[config.mk]
export PLATFORM = asap7
export DESIGN_NAME = memwb_skid_stage_flat
export DESIGN_NICKNAME = d
export VERILOG_FILES = /design/src/rtl/core_pkg.sv /design/src/rtl/memwb_skid_stage_if.sv /design/src/rtl/pipe_skid_buf.sv /design/src/rtl/memwb_skid_stage.sv /design/src/flat_wrapper.sv
export SDC_FILE = /design/constraint.sdc
export NUM_CORES = 1
export LEC_CHECK = 0
export BUFFER_PORTS_ARGS = -buffer_cell BUFx4_ASAP7_75t_R
export CAP_MARGIN = 20
export CORE_MARGIN = 0.75
export CORE_UTILIZATION = 55
export CORNER = BC
export CTS_BUF_LIST = BUFx8_ASAP7_75t_R BUFx16f_ASAP7_75t_R
export DETAILED_ROUTE_END_ITERATION = 8
export GPL_TIMING_DRIVEN = 0
export PLACE_DENSITY = 0.89
export SLEW_MARGIN = 20
export SYNTH_ARGS = -nofsm -noshare
export SYNTH_HDL_FRONTEND = slang
export SYNTH_SLANG_ARGS = --single-unit
[constraint.sdc]
# times in ps, capacitances in fF
create_clock -name clk -period 234 [get_ports clk]
set_clock_uncertainty 10 [all_clocks]
set_input_delay 11.7 -clock clk [delete_from_list [all_inputs] [get_ports clk]]
set_output_delay 11.7 -clock clk [all_outputs]
set_load 2 [all_outputs]
[src/rtl/core_pkg.sv]
// Shared core pipeline types: writeback control bits and the MEM/WB entry layout.
package core_pkg;

  localparam int WB_MEMTOREG = 0;
  localparam int WB_REGWRITE = 1;

  localparam int CORE_DATA_W = 32;
  localparam int CORE_REG_AW = 5;

  typedef logic [1:0] wb_ctrl_t;

  // Field order is shared with the EX/MEM successor; the stage rebuilds it at its own widths.
  typedef struct packed {
    logic                   mem_to_reg;
    logic                   reg_write;
    logic [CORE_DATA_W-1:0] read_data;
    logic [CORE_DATA_W-1:0] alu_result;
    logic [CORE_REG_AW-1:0] dir_write_reg;
  } memwb_entry_t;

endpackage

[src/rtl/memwb_skid_stage_if.sv]
// MEM/WB stage bundle: MEM-side inputs, writeback outputs, forwarding tap and retire count.
interface memwb_skid_stage_if
  import core_pkg::*;
#(
  parameter int DATA_W = 32,
  parameter int REG_AW = 5,
  parameter int CNT_W  = 16
);
  logic              in_valid;
  logic              in_ready;
  wb_ctrl_t          in_wb;
  logic [DATA_W-1:0] in_read_data;
  logic [DATA_W-1:0] in_alu_result;
  logic [REG_AW-1:0] in_dir_write_reg;
  logic              flush;
  logic              out_valid;
  logic              out_ready;
  logic              mem_to_reg;
  logic              reg_write;
  logic [DATA_W-1:0] read_data;
  logic [DATA_W-1:0] alu_result;
  logic [REG_AW-1:0] dir_write_reg;
  logic [DATA_W-1:0] wb_data;
  logic              fwd_valid;
  logic [REG_AW-1:0] fwd_reg;
  logic [DATA_W-1:0] fwd_data;
  logic [CNT_W-1:0]  retire_cnt;

  modport master (
    output in_valid, in_wb, in_read_data, in_alu_result, in_dir_write_reg, flush, out_ready,
    input  in_ready, out_valid, mem_to_reg, reg_write, read_data, alu_result, dir_write_reg,
           wb_data, fwd_valid, fwd_reg, fwd_data, retire_cnt
  );

  modport slave (
    input  in_valid, in_wb, in_read_data, in_alu_result, in_dir_write_reg, flush, out_ready,
    output in_ready, out_valid, mem_to_reg, reg_write, read_data, alu_result, dir_write_reg,
           wb_data, fwd_valid, fwd_reg, fwd_data, retire_cnt
  );
endinterface

[src/rtl/pipe_skid_buf.sv]
// Generic one-entry skid buffer: main output register plus one overflow slot, valid/ready on both sides.
module pipe_skid_buf #(
  parameter int W = 8
) (
  input  logic         clk,
  input  logic         rst_n,
  input  logic         flush,
  input  logic         in_valid,
  output logic         in_ready,
  input  logic [W-1:0] in_data,
  output logic         out_valid,
  input  logic         out_ready,
  output logic [W-1:0] out_data
);
  logic         main_valid, skid_valid;
  logic [W-1:0] main_data, skid_data;
  logic         in_fire, main_free;

  assign in_ready  = !skid_valid;
  assign in_fire   = in_valid && !skid_valid;
  assign main_free = !main_valid || out_ready;
  assign out_valid = main_valid;
  assign out_data  = main_data;

  always_ff @(posedge clk or negedge rst_n) begin
    if (!rst_n) begin
      main_valid <= 1'b0;
      skid_valid <= 1'b0;
      main_data  <= '0;
      skid_data  <= '0;
    end else if (flush) begin
      main_valid <= 1'b0;
      skid_valid <= 1'b0;
    end else if (main_free) begin
      // The skid entry is older than anything on the input, so it drains first.
      if (skid_valid) begin
        main_data  <= skid_data;
        main_valid <= 1'b1;
        skid_valid <= 1'b0;
      end else if (in_fire) begin
        main_data  <= in_data;
        main_valid <= 1'b1;
      end else begin
        main_valid <= 1'b0;
      end
    end else if (in_fire) begin
      skid_data  <= in_data;
      skid_valid <= 1'b1;
    end
  end
endmodule

[src/rtl/memwb_skid_stage.sv]
// MEM/WB pipeline stage: skid-buffered handshake, zero-register write suppression,
// writeback mux, EX forwarding tap and saturating retire counter.
module memwb_skid_stage
  import core_pkg::*;
#(
  parameter int DATA_W        = 32,
  parameter int REG_AW        = 5,
  parameter int ZERO_SUPPRESS = 1,
  parameter int CNT_W         = 16
) (
  input logic                clk,
  input logic                rst_n,
  memwb_skid_stage_if.slave  bus
);
  typedef struct packed {
    logic              mem_to_reg;
    logic              reg_write;
    logic [DATA_W-1:0] read_data;
    logic [DATA_W-1:0] alu_result;
    logic [REG_AW-1:0] dir_write_reg;
  } entry_t;

  localparam logic [CNT_W-1:0] CNT_MAX = '1;

  entry_t           in_e, out_e;
  logic             zero_dst, out_valid, out_fire;
  logic [CNT_W-1:0] cnt;

  assign zero_dst = (ZERO_SUPPRESS != 0) && (bus.in_dir_write_reg == '0);

  always_comb begin
    in_e.mem_to_reg    = bus.in_wb[WB_MEMTOREG];
    in_e.reg_write     = bus.in_wb[WB_REGWRITE] && !zero_dst;
    in_e.read_data     = bus.in_read_data;
    in_e.alu_result    = bus.in_alu_result;
    in_e.dir_write_reg = bus.in_dir_write_reg;
  end

  pipe_skid_buf #(.W($bits(entry_t))) u_skid (
    .clk       (clk),
    .rst_n     (rst_n),
    .flush     (bus.flush),
    .in_valid  (bus.in_valid),
    .in_ready  (bus.in_ready),
    .in_data   (in_e),
    .out_valid (out_valid),
    .out_ready (bus.out_ready),
    .out_data  (out_e)
  );

  assign out_fire          = out_valid && bus.out_ready;
  assign bus.out_valid     = out_valid;
  assign bus.mem_to_reg    = out_e.mem_to_reg;
  assign bus.reg_write     = out_e.reg_write;
  assign bus.read_data     = out_e.read_data;
  assign bus.alu_result    = out_e.alu_result;
  assign bus.dir_write_reg = out_e.dir_write_reg;
  assign bus.wb_data       = out_e.mem_to_reg ? out_e.read_data : out_e.alu_result;
  assign bus.fwd_valid     = out_valid && out_e.reg_write;
  assign bus.fwd_reg       = out_e.dir_write_reg;
  assign bus.fwd_data      = bus.wb_data;
  assign bus.retire_cnt    = cnt;

  // A flush does not cancel a retirement the register file already accepted.
  always_ff @(posedge clk or negedge rst_n) begin
    if (!rst_n)
      cnt <= '0;
    else if (out_fire && out_e.reg_write && cnt != CNT_MAX)
      cnt <= cnt + 1'b1;
  end
endmodule

[src/flat_wrapper.sv]
// flat-port wrapper written by rule: the top's interface ports become plain ports
module memwb_skid_stage_flat import core_pkg::*;
#(
  parameter int DATA_W        = 32,
  parameter int REG_AW        = 5,
  parameter int ZERO_SUPPRESS = 1,
  parameter int CNT_W         = 16
)
  (clk, rst_n, bus_in_valid, bus_in_wb, bus_in_read_data, bus_in_alu_result, bus_in_dir_write_reg, bus_flush, bus_out_ready, bus_in_ready, bus_out_valid, bus_mem_to_reg, bus_reg_write, bus_read_data, bus_alu_result, bus_dir_write_reg, bus_wb_data, bus_fwd_valid, bus_fwd_reg, bus_fwd_data, bus_retire_cnt);
  memwb_skid_stage_if #(.DATA_W(DATA_W), .REG_AW(REG_AW), .CNT_W(CNT_W)) bus_i ();
  input logic clk;
  input logic rst_n;
  input wire logic [$bits(bus_i.in_valid)-1:0] bus_in_valid;
  input wire logic [$bits(bus_i.in_wb)-1:0] bus_in_wb;
  input wire logic [$bits(bus_i.in_read_data)-1:0] bus_in_read_data;
  input wire logic [$bits(bus_i.in_alu_result)-1:0] bus_in_alu_result;
  input wire logic [$bits(bus_i.in_dir_write_reg)-1:0] bus_in_dir_write_reg;
  input wire logic [$bits(bus_i.flush)-1:0] bus_flush;
  input wire logic [$bits(bus_i.out_ready)-1:0] bus_out_ready;
  output wire logic [$bits(bus_i.in_ready)-1:0] bus_in_ready;
  output wire logic [$bits(bus_i.out_valid)-1:0] bus_out_valid;
  output wire logic [$bits(bus_i.mem_to_reg)-1:0] bus_mem_to_reg;
  output wire logic [$bits(bus_i.reg_write)-1:0] bus_reg_write;
  output wire logic [$bits(bus_i.read_data)-1:0] bus_read_data;
  output wire logic [$bits(bus_i.alu_result)-1:0] bus_alu_result;
  output wire logic [$bits(bus_i.dir_write_reg)-1:0] bus_dir_write_reg;
  output wire logic [$bits(bus_i.wb_data)-1:0] bus_wb_data;
  output wire logic [$bits(bus_i.fwd_valid)-1:0] bus_fwd_valid;
  output wire logic [$bits(bus_i.fwd_reg)-1:0] bus_fwd_reg;
  output wire logic [$bits(bus_i.fwd_data)-1:0] bus_fwd_data;
  output wire logic [$bits(bus_i.retire_cnt)-1:0] bus_retire_cnt;
  assign bus_i.in_valid = bus_in_valid;
  assign bus_i.in_wb = bus_in_wb;
  assign bus_i.in_read_data = bus_in_read_data;
  assign bus_i.in_alu_result = bus_in_alu_result;
  assign bus_i.in_dir_write_reg = bus_in_dir_write_reg;
  assign bus_i.flush = bus_flush;
  assign bus_i.out_ready = bus_out_ready;
  assign bus_in_ready = bus_i.in_ready;
  assign bus_out_valid = bus_i.out_valid;
  assign bus_mem_to_reg = bus_i.mem_to_reg;
  assign bus_reg_write = bus_i.reg_write;
  assign bus_read_data = bus_i.read_data;
  assign bus_alu_result = bus_i.alu_result;
  assign bus_dir_write_reg = bus_i.dir_write_reg;
  assign bus_wb_data = bus_i.wb_data;
  assign bus_fwd_valid = bus_i.fwd_valid;
  assign bus_fwd_reg = bus_i.fwd_reg;
  assign bus_fwd_data = bus_i.fwd_data;
  assign bus_retire_cnt = bus_i.retire_cnt;
  memwb_skid_stage #(.DATA_W(DATA_W), .REG_AW(REG_AW), .ZERO_SUPPRESS(ZERO_SUPPRESS), .CNT_W(CNT_W)) u_core (.clk(clk), .rst_n(rst_n), .bus(bus_i));
endmodule
# ---- Word level (Yosys, flattened, before mapping)
# Index checks and enable logic that the tools add are counted.
dict set report totals {
  ff_bits 160
  inputBits 76
}
dict set report classes {
  addsub 1
  eq_ne 1
  mux 10
  bitwise_logic 2
  reduce_logical 16
}
# op count
set ops {}
lappend ops {{$mux W71} 2}
lappend ops {{$mux W32} 1}
lappend ops {{$add A16 B1 Y16 const B} 1}
lappend ops {{$ne A16 B16 Y1 const B} 1}
lappend ops {{$mux W1} 7}
lappend ops {{$logic_and A1 B1 Y1} 6}
lappend ops {{$reduce_and A3 Y1} 2}
lappend ops {{$logic_not A5 Y1} 1}
lappend ops {{$reduce_bool A2 Y1} 2}
lappend ops {{$logic_not A1 Y1} 3}
lappend ops {{$reduce_bool A3 Y1} 1}
lappend ops {{$not A1 Y1} 2}
lappend ops {{$logic_or A1 B1 Y1} 1}

# ---- Logic depth before layout (Yosys ltp)
# Gate-level depths: netlist (run 1).
dict set report depth {
  ltp_word 6
  depth_mapped 7
}

# ---- By module
# A second synthesis (run 1) with hierarchy kept.
dict set report unflattened {
  hier_cells 830
  hier_area_um2 119.877
}
# mod n_inst cells_per_inst area_each_um2 seq_area_each_um2
set by_module_without_submodules {}
lappend by_module_without_submodules {pipe_skid_buf 1 630 97.715 54.588}
lappend by_module_without_submodules {memwb_skid_stage 1 200 22.162 6.065}

# ---- Worst setup path after synthesis (run 1)
# No wires, ideal clock.
dict set report synth_path {
  path_kind {register to register}
  startpoint {register u_core.u_skid.skid_valid}
  endpoint {register u_core.u_skid.main_data[28] (netlist: u_core.u_skid.out_data[28])}
  setup_time_ps 15.2
  arrival_ps 170.8
  t_required_ps 208.8
  slack_ps 38.0
  stages_incl_launch_ff 8
  path_buffers 3
  period_less_slack_ps 196.0
  cell_sequence {DFFASRHQNx1 -> BUFx3 -> INVx1 -> OA211x2 -> BUFx3 -> BUFx2 -> OA211x2 -> AOI21x1}
}
dict set report synth_via {
  elab_chain_len 4
  word_cells_on_any_way 5
}
# element line
set synth_lines {}
lappend synth_lines {{from (decl)} pipe_skid_buf.sv:15} ;# logic main_valid, skid_valid;
lappend synth_lines {{from (signal assigned)} pipe_skid_buf.sv:28} ;# skid_valid <= 1'b0;
lappend synth_lines {{from (signal assigned)} pipe_skid_buf.sv:33} ;# skid_valid <= 1'b0;
lappend synth_lines {{from (signal assigned)} pipe_skid_buf.sv:39} ;# skid_valid <= 1'b0;
lappend synth_lines {{$logic_not A1 Y1} pipe_skid_buf.sv:20} ;# assign in_fire = in_valid && !skid_valid;
lappend synth_lines {{$logic_and A1 B1 Y1} pipe_skid_buf.sv:20}
lappend synth_lines {{$reduce_bool A2 Y1 (no line)} -}
lappend synth_lines {{$reduce_and A3 Y1 (no line)} -}
lappend synth_lines {{to (signal assigned)} pipe_skid_buf.sv:37} ;# main_data <= skid_data;
lappend synth_lines {{to (signal assigned)} pipe_skid_buf.sv:41} ;# main_data <= in_data;
lappend synth_lines {{to (decl)} pipe_skid_buf.sv:16} ;# logic [W-1:0] main_data, skid_data;
# Several ways; a longest one is shown, not always the timed one.
# A chain may end at the register's enable or synchronous reset.

# ---- Worst setup path in the final report (run 1)
dict set report layout_path {
  startpoint {register u_core.u_skid.main_data[70] (netlist: u_core.u_skid.out_data[70])}
  endpoint {output bus_wb_data[15]}
}
dict set report layout_via {
  elab_chain_len 1
}
# element line
set layout_lines {}
lappend layout_lines {{$mux W32} memwb_skid_stage.sv:58} ;# assign bus.wb_data = out_e.mem_to_reg ? out_e.read_data : out_e.alu_result;
lappend layout_lines {{to (decl)} flat_wrapper.sv:27} ;# output wire logic [$bits(bus_i.wb_data)-1:0] bus_wb_data;
# Every way passes these cells.

==> impl_metrics.json, run 1 <==
{
  "holdCritPathClass": "in2reg",
  "period_share_pct": 98.9,
  "synth_largest_area_cell": "DFFASRHQNx1",
  "vias_per_cell": 6.68,
  "synthCells": 829,
  "antenna_left": 0,
  "power_frac_seq_pct": 34.9,
  "synth_seq_area_share_pct": 50.6,
  "yosysTopAreaCellShare_pct": 50.6,
  "crit_required_ps": 212,
  "crit_arrival_ps": 210,
  "synth_flop_cell": "DFFASRHQNx1",
  "p_sw_mw": 1.34,
  "die_area_sq_um": 265,
  "ios": 235,
  "place_hpwl_um": 2110,
  "htree_levels": 4,
  "area_delta_synth_final_pct": 52.1,
  "ys_ff_latch": 160,
  "grt_pass1_vias": 10500,
  "gr-total-overflow": 0,
  "fin_hold_ws_ps": -0.923,
  "synthXorXnorAreaFrac_pct": 1.24,
  "outcome": "finished, violations left",
  "reg2reg_slack_ps": 11,
  "synth.yosys.warnings": 1,
  "drt-total-wl_um": 3310,
  "core_sq_um": 215,
  "timing.rr.start": "u_core.u_skid.out_valid",
  "setup_violations": 0,
  "num_antenna_cells": 0,
  "first_pass_iters": 4,
  "hold_path.startpoint": "bus_in_read_data[24]",
  "r2r_cells": 7,
  "grt_first_pass_wirelength_um": 5200,
  "p_per_area_mw_per_mm2": 23200,
  "synth_compound_area_share_pct": 22.7,
  "synthSimpleGateAreaFrac_pct": 16.4,
  "rsz0062_at_grt": "true",
  "instances_no_fill": 1646,
  "drcViolationCount": 0,
  "ir_worst_vdd_mv": 9.07,
  "cts_tree": "done",
  "endpoint_kind": "output port",
  "min_path_cells": 5,
  "synthAdderAreaFrac_pct": 0,
  "layout_common_cells": "BUFx2 (364), BUFx4 (234), DFFASRHQNx1 (160), TIEHIx1 (160), NAND2x1 (104)",
  "final.min_clock_period_ps": 231,
  "nets": 1602,
  "clk_path_buf_depth": 2,
  "swShare_pct": 31.6,
  "netlist_area_sq_um": 120,
  "synth_area_leaders": "DFFASRHQNx1 (51%), NAND2x1 (7.7%), AOI21x1 (6.9%)",
  "cts_buffers": 17,
  "worstHoldEndpoint": "u_core.u_skid.skid_data[61]",
  "rows": 54,
  "fin_util_pct": 84.8,
  "slew_violations": 0,
  "p_leak_nw": 101,
  "worstMarginPinSlew_ps": 173,
  "synth_comb_area_leader": "compound AO/OA/AOI/OAI gates",
  "drive_above_1_share_pct": 50.2,
  "clkPwrFrac_pct": 28.3,
  "drv_cap": 0,
  "die_h_um": 16.3,
  "final_common_cell": "BUFx2",
  "insertion_delay_ps": 61,
  "place_congestion": 0.564,
  "synthArstFlopShare_pct": 100,
  "vias": 11000,
  "drt_iter0_markers": 284,
  "wl_per_cell_um": 2.01,
  "intPower_mw": 2.89,
  "grt_max_degree": 58,
  "ctsRootBufferMaster": "BUFx8",
  "clk_pin_slew_ps": 10,
  "grtUsageTotal_pct": 15.2,
  "cp_max_fo": 10,
  "r2r_end": "u_core.u_skid.skid_data[14]",
  "fmax_ghz": 4.32,
  "io_buffers": 234,
  "p_comb_share_pct": 36.8,
  "cts.sinks": 160,
  "place_inst": 1332,
  "die_x_um": 16.3,
  "power_mw": 4.23,
  "hold_violations": 3,
  "avgSynthCellArea_sq_um": 0.145,
  "violations": "hold timing",
  "start_util_pct": 55.8,
  "fillers": 783,
  "startpoint_type": "flop",
  "slew_headroom_pct": 46.0,
  "synth_cell_types": 26,
  "crit_type": "reg2out"
}
-- sequential cells by signal, indices dropped and copies added (netlist names) --
| signal | cells |
|---|---|
| u_core.u_skid.out_valid | 1 |
| u_core.u_skid.skid_data | 71 |
| u_core.u_skid.out_data | 71 |
| u_core.bus.retire_cnt | 16 |
| u_core.u_skid.skid_valid | 1 |
-- stage by stage --
stage	setup slack (ps)	TNS [ps]	instance area, sq um
finish	2.55	0	182
detailed placement	26.9	0	155
global route	-2.64	-20.5	182
global placement	27.7	0	154
floorplan	38.0	0	127
CTS	1.75	0	182
-- worst max-delay path, cell delays in order, from the launching register on --
cell	delay, ps
DFFASRHQNx1	49
BUFx6f	19
BUFx6f	18
NAND2x1	12
OA21x2	18
BUFx2	13
BUFx4	18
-- final cells by class --
type,instances,area (sq um),area share [%]
buffer,92,6.97,3.82
clock buffer,19,5.66,3.10
clock inverter,12,1.22,0.672
inverter,94,4.11,2.25
multi-input combinational,482,48.4,26.6
sequential,160,60.7,33.3
tap,108,3.15,1.73
tie,160,7.00,3.84
timing repair buffer,519,45.2,24.8
-- power groups by stage --
stage / clock (mW) / sequential, mW / combinational, mW
after floorplan: 0 / 1.46 / 0.785
after global placement: 0 / 1.48 / 1.30
after detailed placement: 0 / 1.48 / 1.32
after CTS: 1.19 / 1.47 / 1.53
after global routing: 1.23 / 1.49 / 1.61
final: 1.20 / 1.48 / 1.56
-- cell usage after synthesis, types with 2 or more instances --
master,number
AND4x1,2
DFFASRHQNx1,160
AND2x2,3
OR4x2,4
INVx1,94
XNOR2x1,3
OAI21x1,3
NOR3x1,2
NAND2x1,106
OR5x1,3
OA211x2,71
NOR2x1,75
OR2x2,5
AOI21x1,71
OR3x1,5
AO21x1,70
BUFx2,88
BUFx3,4
XNOR2x2,6
OR4x1,10
OA21x2,39
-- timing repair --
| action | in CTS | in global routing |
|---|---|---|
| endpoints found under the setup margin | 38 | 28 |
| pin swaps | 0 | 1 |
| endpoints found under the hold margin | 199 | 9 |
| setup buffers | 1 | 0 |
| hold buffers | 274 | 8 |
| gates resized for setup | 5 | 7 |
-- worst max path at each step --
stage / slack [ps] / to / start
final: 3 / bus_wb_data[15] / u_core.u_skid.out_data[70]
after global routing: -3 / bus_wb_data[15] / u_core.u_skid.out_data[70]
after CTS: 2 / bus_wb_data[23] / u_core.u_skid.out_data[70]
after detailed placement: 27 / u_core.u_skid.out_data[31] / u_core.u_skid.skid_valid
after global placement: 28 / u_core.u_skid.out_data[31] / u_core.u_skid.skid_valid
after floorplan: 38 / u_core.u_skid.out_data[28] / u_core.u_skid.skid_valid
-- metal layers --
layer  share of wire (%)  vias to the layer above  track usage (%)  wire (um)
M1                     -                     3918                -          -
M2                    29                     5834             33.4        973
M3                    53                     1086             33.2       1760
M4                    14                      158             3.69        450
M5                   3.6                        2             4.13        118
M6                     0                        0                0          0
M7                     0                        -                0          0
-- cells by family after synthesis --
family,count (synthesis)
compound gates,255
xor+xnor,9
buf+inv,186
flops,160
other cells,1
simple gates,218
Note: power is estimated with default switching activity, not from simulation.
==> run 2, diff against run 1 <==
SETUP_SLACK_MARGIN = 40.0   (was not set)
==> run 2 against run 1 <==
  * The run now ends clean
  * Register-to-register slack improved by 18 ps
  * Combinational power increased by 9.6%
  * Non-clock buffer count rose by 41
  * Design area is 6.1% higher
  * Global-route usage grew 1.1 points
  * Worst setup slack improved by 1.1 ps
  * Hold slack improved by 2.6 ps
  * First-iteration DRC count up 6.3%
  * Die area unchanged
  * Critical path type unchanged
  * Critical endpoint is now bus_wb_data[6]
  * Largest power group unchanged
==> impl_metrics.json, run 2 (synthesis gave the netlist of run 1 again) <==
{
  "outcome": "completed",
  "cp_top_family": "buffers and inverters",
  "htree_levels": 4,
  "p_per_area_mw_per_mm2": 22700,
  "wl_per_cell_um": 2.52,
  "crit_required_ps": 212,
  "core_sq_um": 215,
  "area_delta_synth_final_pct": 61.3,
  "instances_no_fill": 1688,
  "path_buf_inv": 4,
  "grt_pass1_vias": 10900,
  "slowest_stage": "DFFASRHQNx1",
  "place_inst": 1332,
  "final.min_clock_period_ps": 230,
  "slew_violations": 0,
  "layout_common_cells": "BUFx2 (315), BUFx4 (196), DFFASRHQNx1 (160), TIEHIx1 (160), INVx1 (93)",
  "first_pass_iters": 4,
  "insertion_delay_ps": 61,
  "drt_iter0_markers": 302,
  "die_area_sq_um": 265,
  "grtUsageTotal_pct": 16.3,
  "cts_buffers": 17,
  "ios": 235,
  "grt_first_pass_wirelength_um": 5470,
  "p_leak_nw": 115,
  "period_share_pct": 98.4,
  "slew_headroom_pct": 49.2,
  "die_x_um": 16.3,
  "crit_chain": "BUFx6f, BUFx12f, NAND2x2, OA21x2, BUFx2, BUFx4",
  "startpoint_type": "flop",
  "place_congestion": 0.569,
  "clk_pin_slew_ps": 11,
  "drt-total-wl_um": 4250,
  "setup_violations": 0,
  "slowest_delay_ps": 49,
  "crit_type": "reg2out",
  "rsz0062_at_grt": "true",
  "cts_tree": "done",
  "cp_max_fo": 5,
  "gr-total-overflow": 0,
  "antenna_left": 0,
  "endpoint_kind": "output port",
  "finalInstanceArea_sq_um": 193,
  "placed_area_sq_um": 155,
  "worstMarginPinSlew_ps": 163,
  "crit_arrival_ps": 209,
  "holdCritPathClass": "in2reg",
  "place_hpwl_um": 2140,
  "vias_per_cell": 7.15,
  "rows": 54,
  "fmax_ghz": 4.34,
  "grt_max_degree": 60,
  "ctsRootBufferMaster": "BUFx8",
  "io_buffers": 234,
  "ir_worst_vdd_mv": 11.6,
  "start_util_pct": 55.8,
  "drcViolationCount": 0,
  "final_common_cell": "BUFx2",
  "fillers": 651,
  "hold_violations": 0,
  "fin_util_pct": 90.0,
  "drive_above_1_share_pct": 53.4,
  "drv_cap": 0,
  "clk_path_buf_depth": 2,
  "die_h_um": 16.3,
  "num_antenna_cells": 0,
  "vias": 12100,
  "nets": 1643,
  "cts.sinks": 160,
  "fin_hold_ws_ps": 1.63
}
==> run 2: per-layer routing <==
| metal | track usage [%] | wire [um] | share of wire [%] | vias up |
|---|---|---|---|---|
| M1 | - | - | - | 4001 |
| M2 | 32.8 | 1100 | 26 | 6402 |
| M3 | 37.7 | 2340 | 55 | 1432 |
| M4 | 4.20 | 616 | 14 | 225 |
| M5 | 4.32 | 195 | 4.6 | 2 |
| M6 | 0 | 1 | 0.024 | 0 |
| M7 | 0 | 0 | 0 | - |
==> run 2: cell type report <==
| type | count | area (sq um) | area share [%] |
|---|---|---|---|
| Buffer | 92 | 10.0 | 5.17 |
| Sequential cell | 160 | 60.7 | 31.4 |
| Tap cell | 108 | 3.15 | 1.63 |
| Clock buffer | 17 | 5.31 | 2.74 |
| Inverter | 94 | 4.17 | 2.16 |
| Clock inverter | 15 | 1.55 | 0.799 |
| Multi-Input combinational cell | 482 | 50.1 | 25.9 |
| Tie cell | 160 | 7.00 | 3.62 |
| Timing Repair Buffer | 560 | 51.5 | 26.6 |
==> run 2: where the power goes <==
group	leakage [nW]	total [mW]	internal (mW)	switching [mW]
sequential	19.2	1.49	1.25	0.240
clock	6.37	1.20	0.690	0.509
combinational	89.5	1.71	0.993	0.718
total	115	4.40	2.93	1.47
==> run 2: final timing paths <==
| path | depth (start not counted) | startpoint | end | slack, ps |
|---|---|---|---|---|
| worst min register to register | 1 | u_core.u_skid.skid_data[69] | u_core.u_skid.skid_data[69] | 29 |
| worst max-delay path | 6 | u_core.u_skid.out_data[70] | bus_wb_data[6] | 4 |
| max in group asynchronous | 7 | rst_n | u_core.u_skid.skid_data[41] | 128 |
| min in group asynchronous | 6 | rst_n | u_core.u_skid.skid_data[53] | 11 |
| worst max register to register | 6 | u_core.u_skid.out_valid | u_core.u_skid.out_data[27] | 28 |
| worst min-delay path | 5 | bus_in_alu_result[17] | u_core.u_skid.skid_data[22] | 2 |
==> run 2: worst register-to-register path: cells and delay by family, from the launching register on <==
family / cells / stage delay (ps)
flops: 1 / 47
simple gates: 1 / 21
buf+inv: 2 / 37
compound gates: 3 / 73
==> run 2: repair_timing <==
action / 4_1_cts / 5_1_grt
endpoints found under the hold margin: 193 / 7
setup buffers: 17 / 11
endpoints found under the setup margin: 219 / 218
resized for setup: 68 / 180
cloned: 2 / 11
pin swaps: 10 / 36
hold buffers: 277 / 6
==> run 2: metrics by stage <==
step                worst slack (ps)  TNS (ps)  power, mW
floorplan                       38.2         0       2.24
global placement                28.4         0       2.78
detailed placement              28.7         0       2.81
CTS                             5.87         0       4.13
global route                   -2.18     -7.56       4.48
finish                          3.68         0       4.40
==> run 3, diff against run 2 <==
BUFFER_PORTS_ARGS = -buffer_cell BUFx2_ASAP7_75t_R   (was -buffer_cell BUFx4_ASAP7_75t_R)
SETUP_SLACK_MARGIN = not set   (was 40.0)
==> run 3 against run 2 <==
  * Count of clock-buffer cells in the layout unchanged
  * Design area decreased by 8.2%
  * Register-to-register slack got worse by 18 ps
  * Via count decreased by 6.6%
  * Maximum frequency decreased by 1.0%
  * Critical endpoint is now bus_wb_data[25]
  * Largest power group is now sequential cells
  * Final cell count decreased by 1.4%
  * Hold slack improved by 0.64 ps
  * First-iteration DRC count decreased by 29%
  * Sequential power about the same
  * Critical path depth decreased by 1
  * Combinational power decreased by 18%
  * Non-clock buffer count decreased by 23
==> impl_metrics.json, run 3 (synthesis gave the netlist of run 1 again) <==
{
  "outcome": "completed",
  "insertion_delay_ps": 61,
  "crit_required_ps": 212,
  "cts_buffers": 17,
  "antenna_left": 0,
  "endpoint_kind": "output port",
  "grtUsageTotal_pct": 15.7,
  "slew_headroom_pct": 49.8,
  "wl_per_cell_um": 2.08,
  "intPower_mw": 2.71,
  "drt_iter0_markers": 214,
  "hold_path.startpoint": "bus_out_ready",
  "vias": 11300,
  "fillers": 813,
  "grt_max_degree": 63,
  "slew_violations": 0,
  "power_frac_seq_pct": 35.9,
  "drive_above_1_share_pct": 50.7,
  "clk_path_buf_depth": 2,
  "area_delta_synth_final_pct": 48.0,
  "layout_common_cells": "BUFx2 (619), DFFASRHQNx1 (160), TIEHIx1 (160)",
  "setup_violations": 0,
  "io_buffers": 234,
  "crit_type": "reg2out",
  "die_area_sq_um": 265,
  "nets": 1620,
  "grt_first_pass_wirelength_um": 5320,
  "gr-total-overflow": 0,
  "setup_slack_ps": 1.28,
  "startpoint_type": "flop",
  "cts.sinks": 160,
  "start_util_pct": 55.8,
  "startpoint": "u_core.u_skid.out_data[70]",
  "regArea_sq_um": 60.7,
  "die_h_um": 16.3,
  "place_hpwl_um": 2120,
  "fmax_ghz": 4.30,
  "rows": 54,
  "cp_max_fo": 10,
  "crit_arrival_ps": 211,
  "core_sq_um": 215,
  "r2r_cells": 7,
  "ios": 235,
  "drt-total-wl_um": 3460,
  "pre_cts_slack_ps": 25.8,
  "hold_violations": 0,
  "p_sw_mw": 1.40,
  "final.min_clock_period_ps": 233,
  "clk_pin_slew_ps": 11,
  "place_congestion": 0.581,
  "power_mw": 4.11,
  "ir_worst_vdd_mv": 9.90,
  "placed_area_sq_um": 148,
  "first_pass_iters": 4,
  "p_leak_nw": 92.5,
  "period_share_pct": 99.5,
  "ctsRootBufferMaster": "BUFx8",
  "cts_tree": "done",
  "min_path_cells": 5,
  "drcViolationCount": 0,
  "htree_levels": 4,
  "final_common_cell": "BUFx2",
  "p_comb_share_pct": 34.3,
  "vias_per_cell": 6.77,
  "clkPwrFrac_pct": 29.8,
  "die_x_um": 16.3,
  "finalInstanceArea_sq_um": 177,
  "swShare_pct": 34.0,
  "p_per_area_mw_per_mm2": 23200,
  "drv_cap": 0,
  "num_antenna_cells": 0,
  "holdCritPathClass": "in2reg",
  "multi_input_area_sq_um": 48.3,
  "timing.rr.start": "u_core.u_skid.out_valid",
  "grt_pass1_vias": 10600,
  "worstMarginPinSlew_ps": 161
}
run 3: cell count changes in the layout (fill, tap and decap cells not counted), sizes merged:
| cell | change |
|---|---|
| CKINVDC | +3 |
| BUF | -23 |
| INV | -3 |
run 3: final timing paths:
path	endpoint	slack, ps
min	u_core.bus.retire_cnt[0]	2
max in group asynchronous	u_core.u_skid.out_data[43]	139
max reg2reg	u_core.u_skid.skid_data[41]	10
min in group asynchronous	u_core.u_skid.skid_data[26]	4
max	bus_wb_data[25]	1
min reg2reg	u_core.u_skid.skid_data[69]	29
run 3: power by group through the flow:
stage | clock network, mW | logic (mW) | registers, mW
after floorplan | 0 | 0.785 | 1.46
after global placement | 0 | 1.14 | 1.49
after detailed placement | 0 | 1.16 | 1.48
after CTS | 1.22 | 1.37 | 1.47
after global routing | 1.25 | 1.46 | 1.49
final | 1.22 | 1.41 | 1.48
run 3: layout make-up:
cell class / count / area share (%)
well taps: 108 / 1.77
flip-flops and latches: 160 / 34.2
inverters: 94 / 2.32
multi-input cells: 482 / 27.2
clock buffers: 17 / 2.99
clock inverters: 15 / 1.34
plain buffers: 92 / 3.88
tie cells: 160 / 3.94
repair buffers: 537 / 22.4
run 3: metal layers:
layer / global-route usage [%] / vias to the layer above / wire length [um]
M7: 0 / - / 0
M4: 3.69 / 205 / 446
M5: 4.58 / 2 / 142
M1: - / 3957 / -
M2: 33.5 / 5992 / 1020
M6: 0 / 0 / 1
M3: 34.8 / 1110 / 1850
run 3: per-stage QoR:
stage / util [%] / cells / TNS [ps] / hold slack, ps
after floorplan: - / 988 / 0 / -15.2
after global placement: 68.4 / 1330 / 0 / 17.9
after detailed placement: 68.7 / 1332 / 0 / 18.2
after CTS: 81.7 / 1638 / 0 / -26.9
after global routing: 82.6 / 1665 / -6.15 / 0.822
final: 82.6 / 1665 / 0 / 2.27
run 3: worst max-delay path: stages (launching register included):
cell and delay [ps]:
DFFASRHQNx1 49, BUFx2 34, NAND2x1 19, OA21x2 19, BUFx2 14, BUFx2 14
run 3: timing repair:
| item | in CTS | in global routing |
|---|---|---|
| cloned | 0 | 0 |
| pin swaps | 0 | 2 |
| hold endpoints to repair | 206 | 47 |
| hold buffers | 274 | 26 |
| setup buffers | 0 | 1 |
| gates resized for setup | 5 | 0 |
| endpoints found under the setup margin | 38 | 16 |
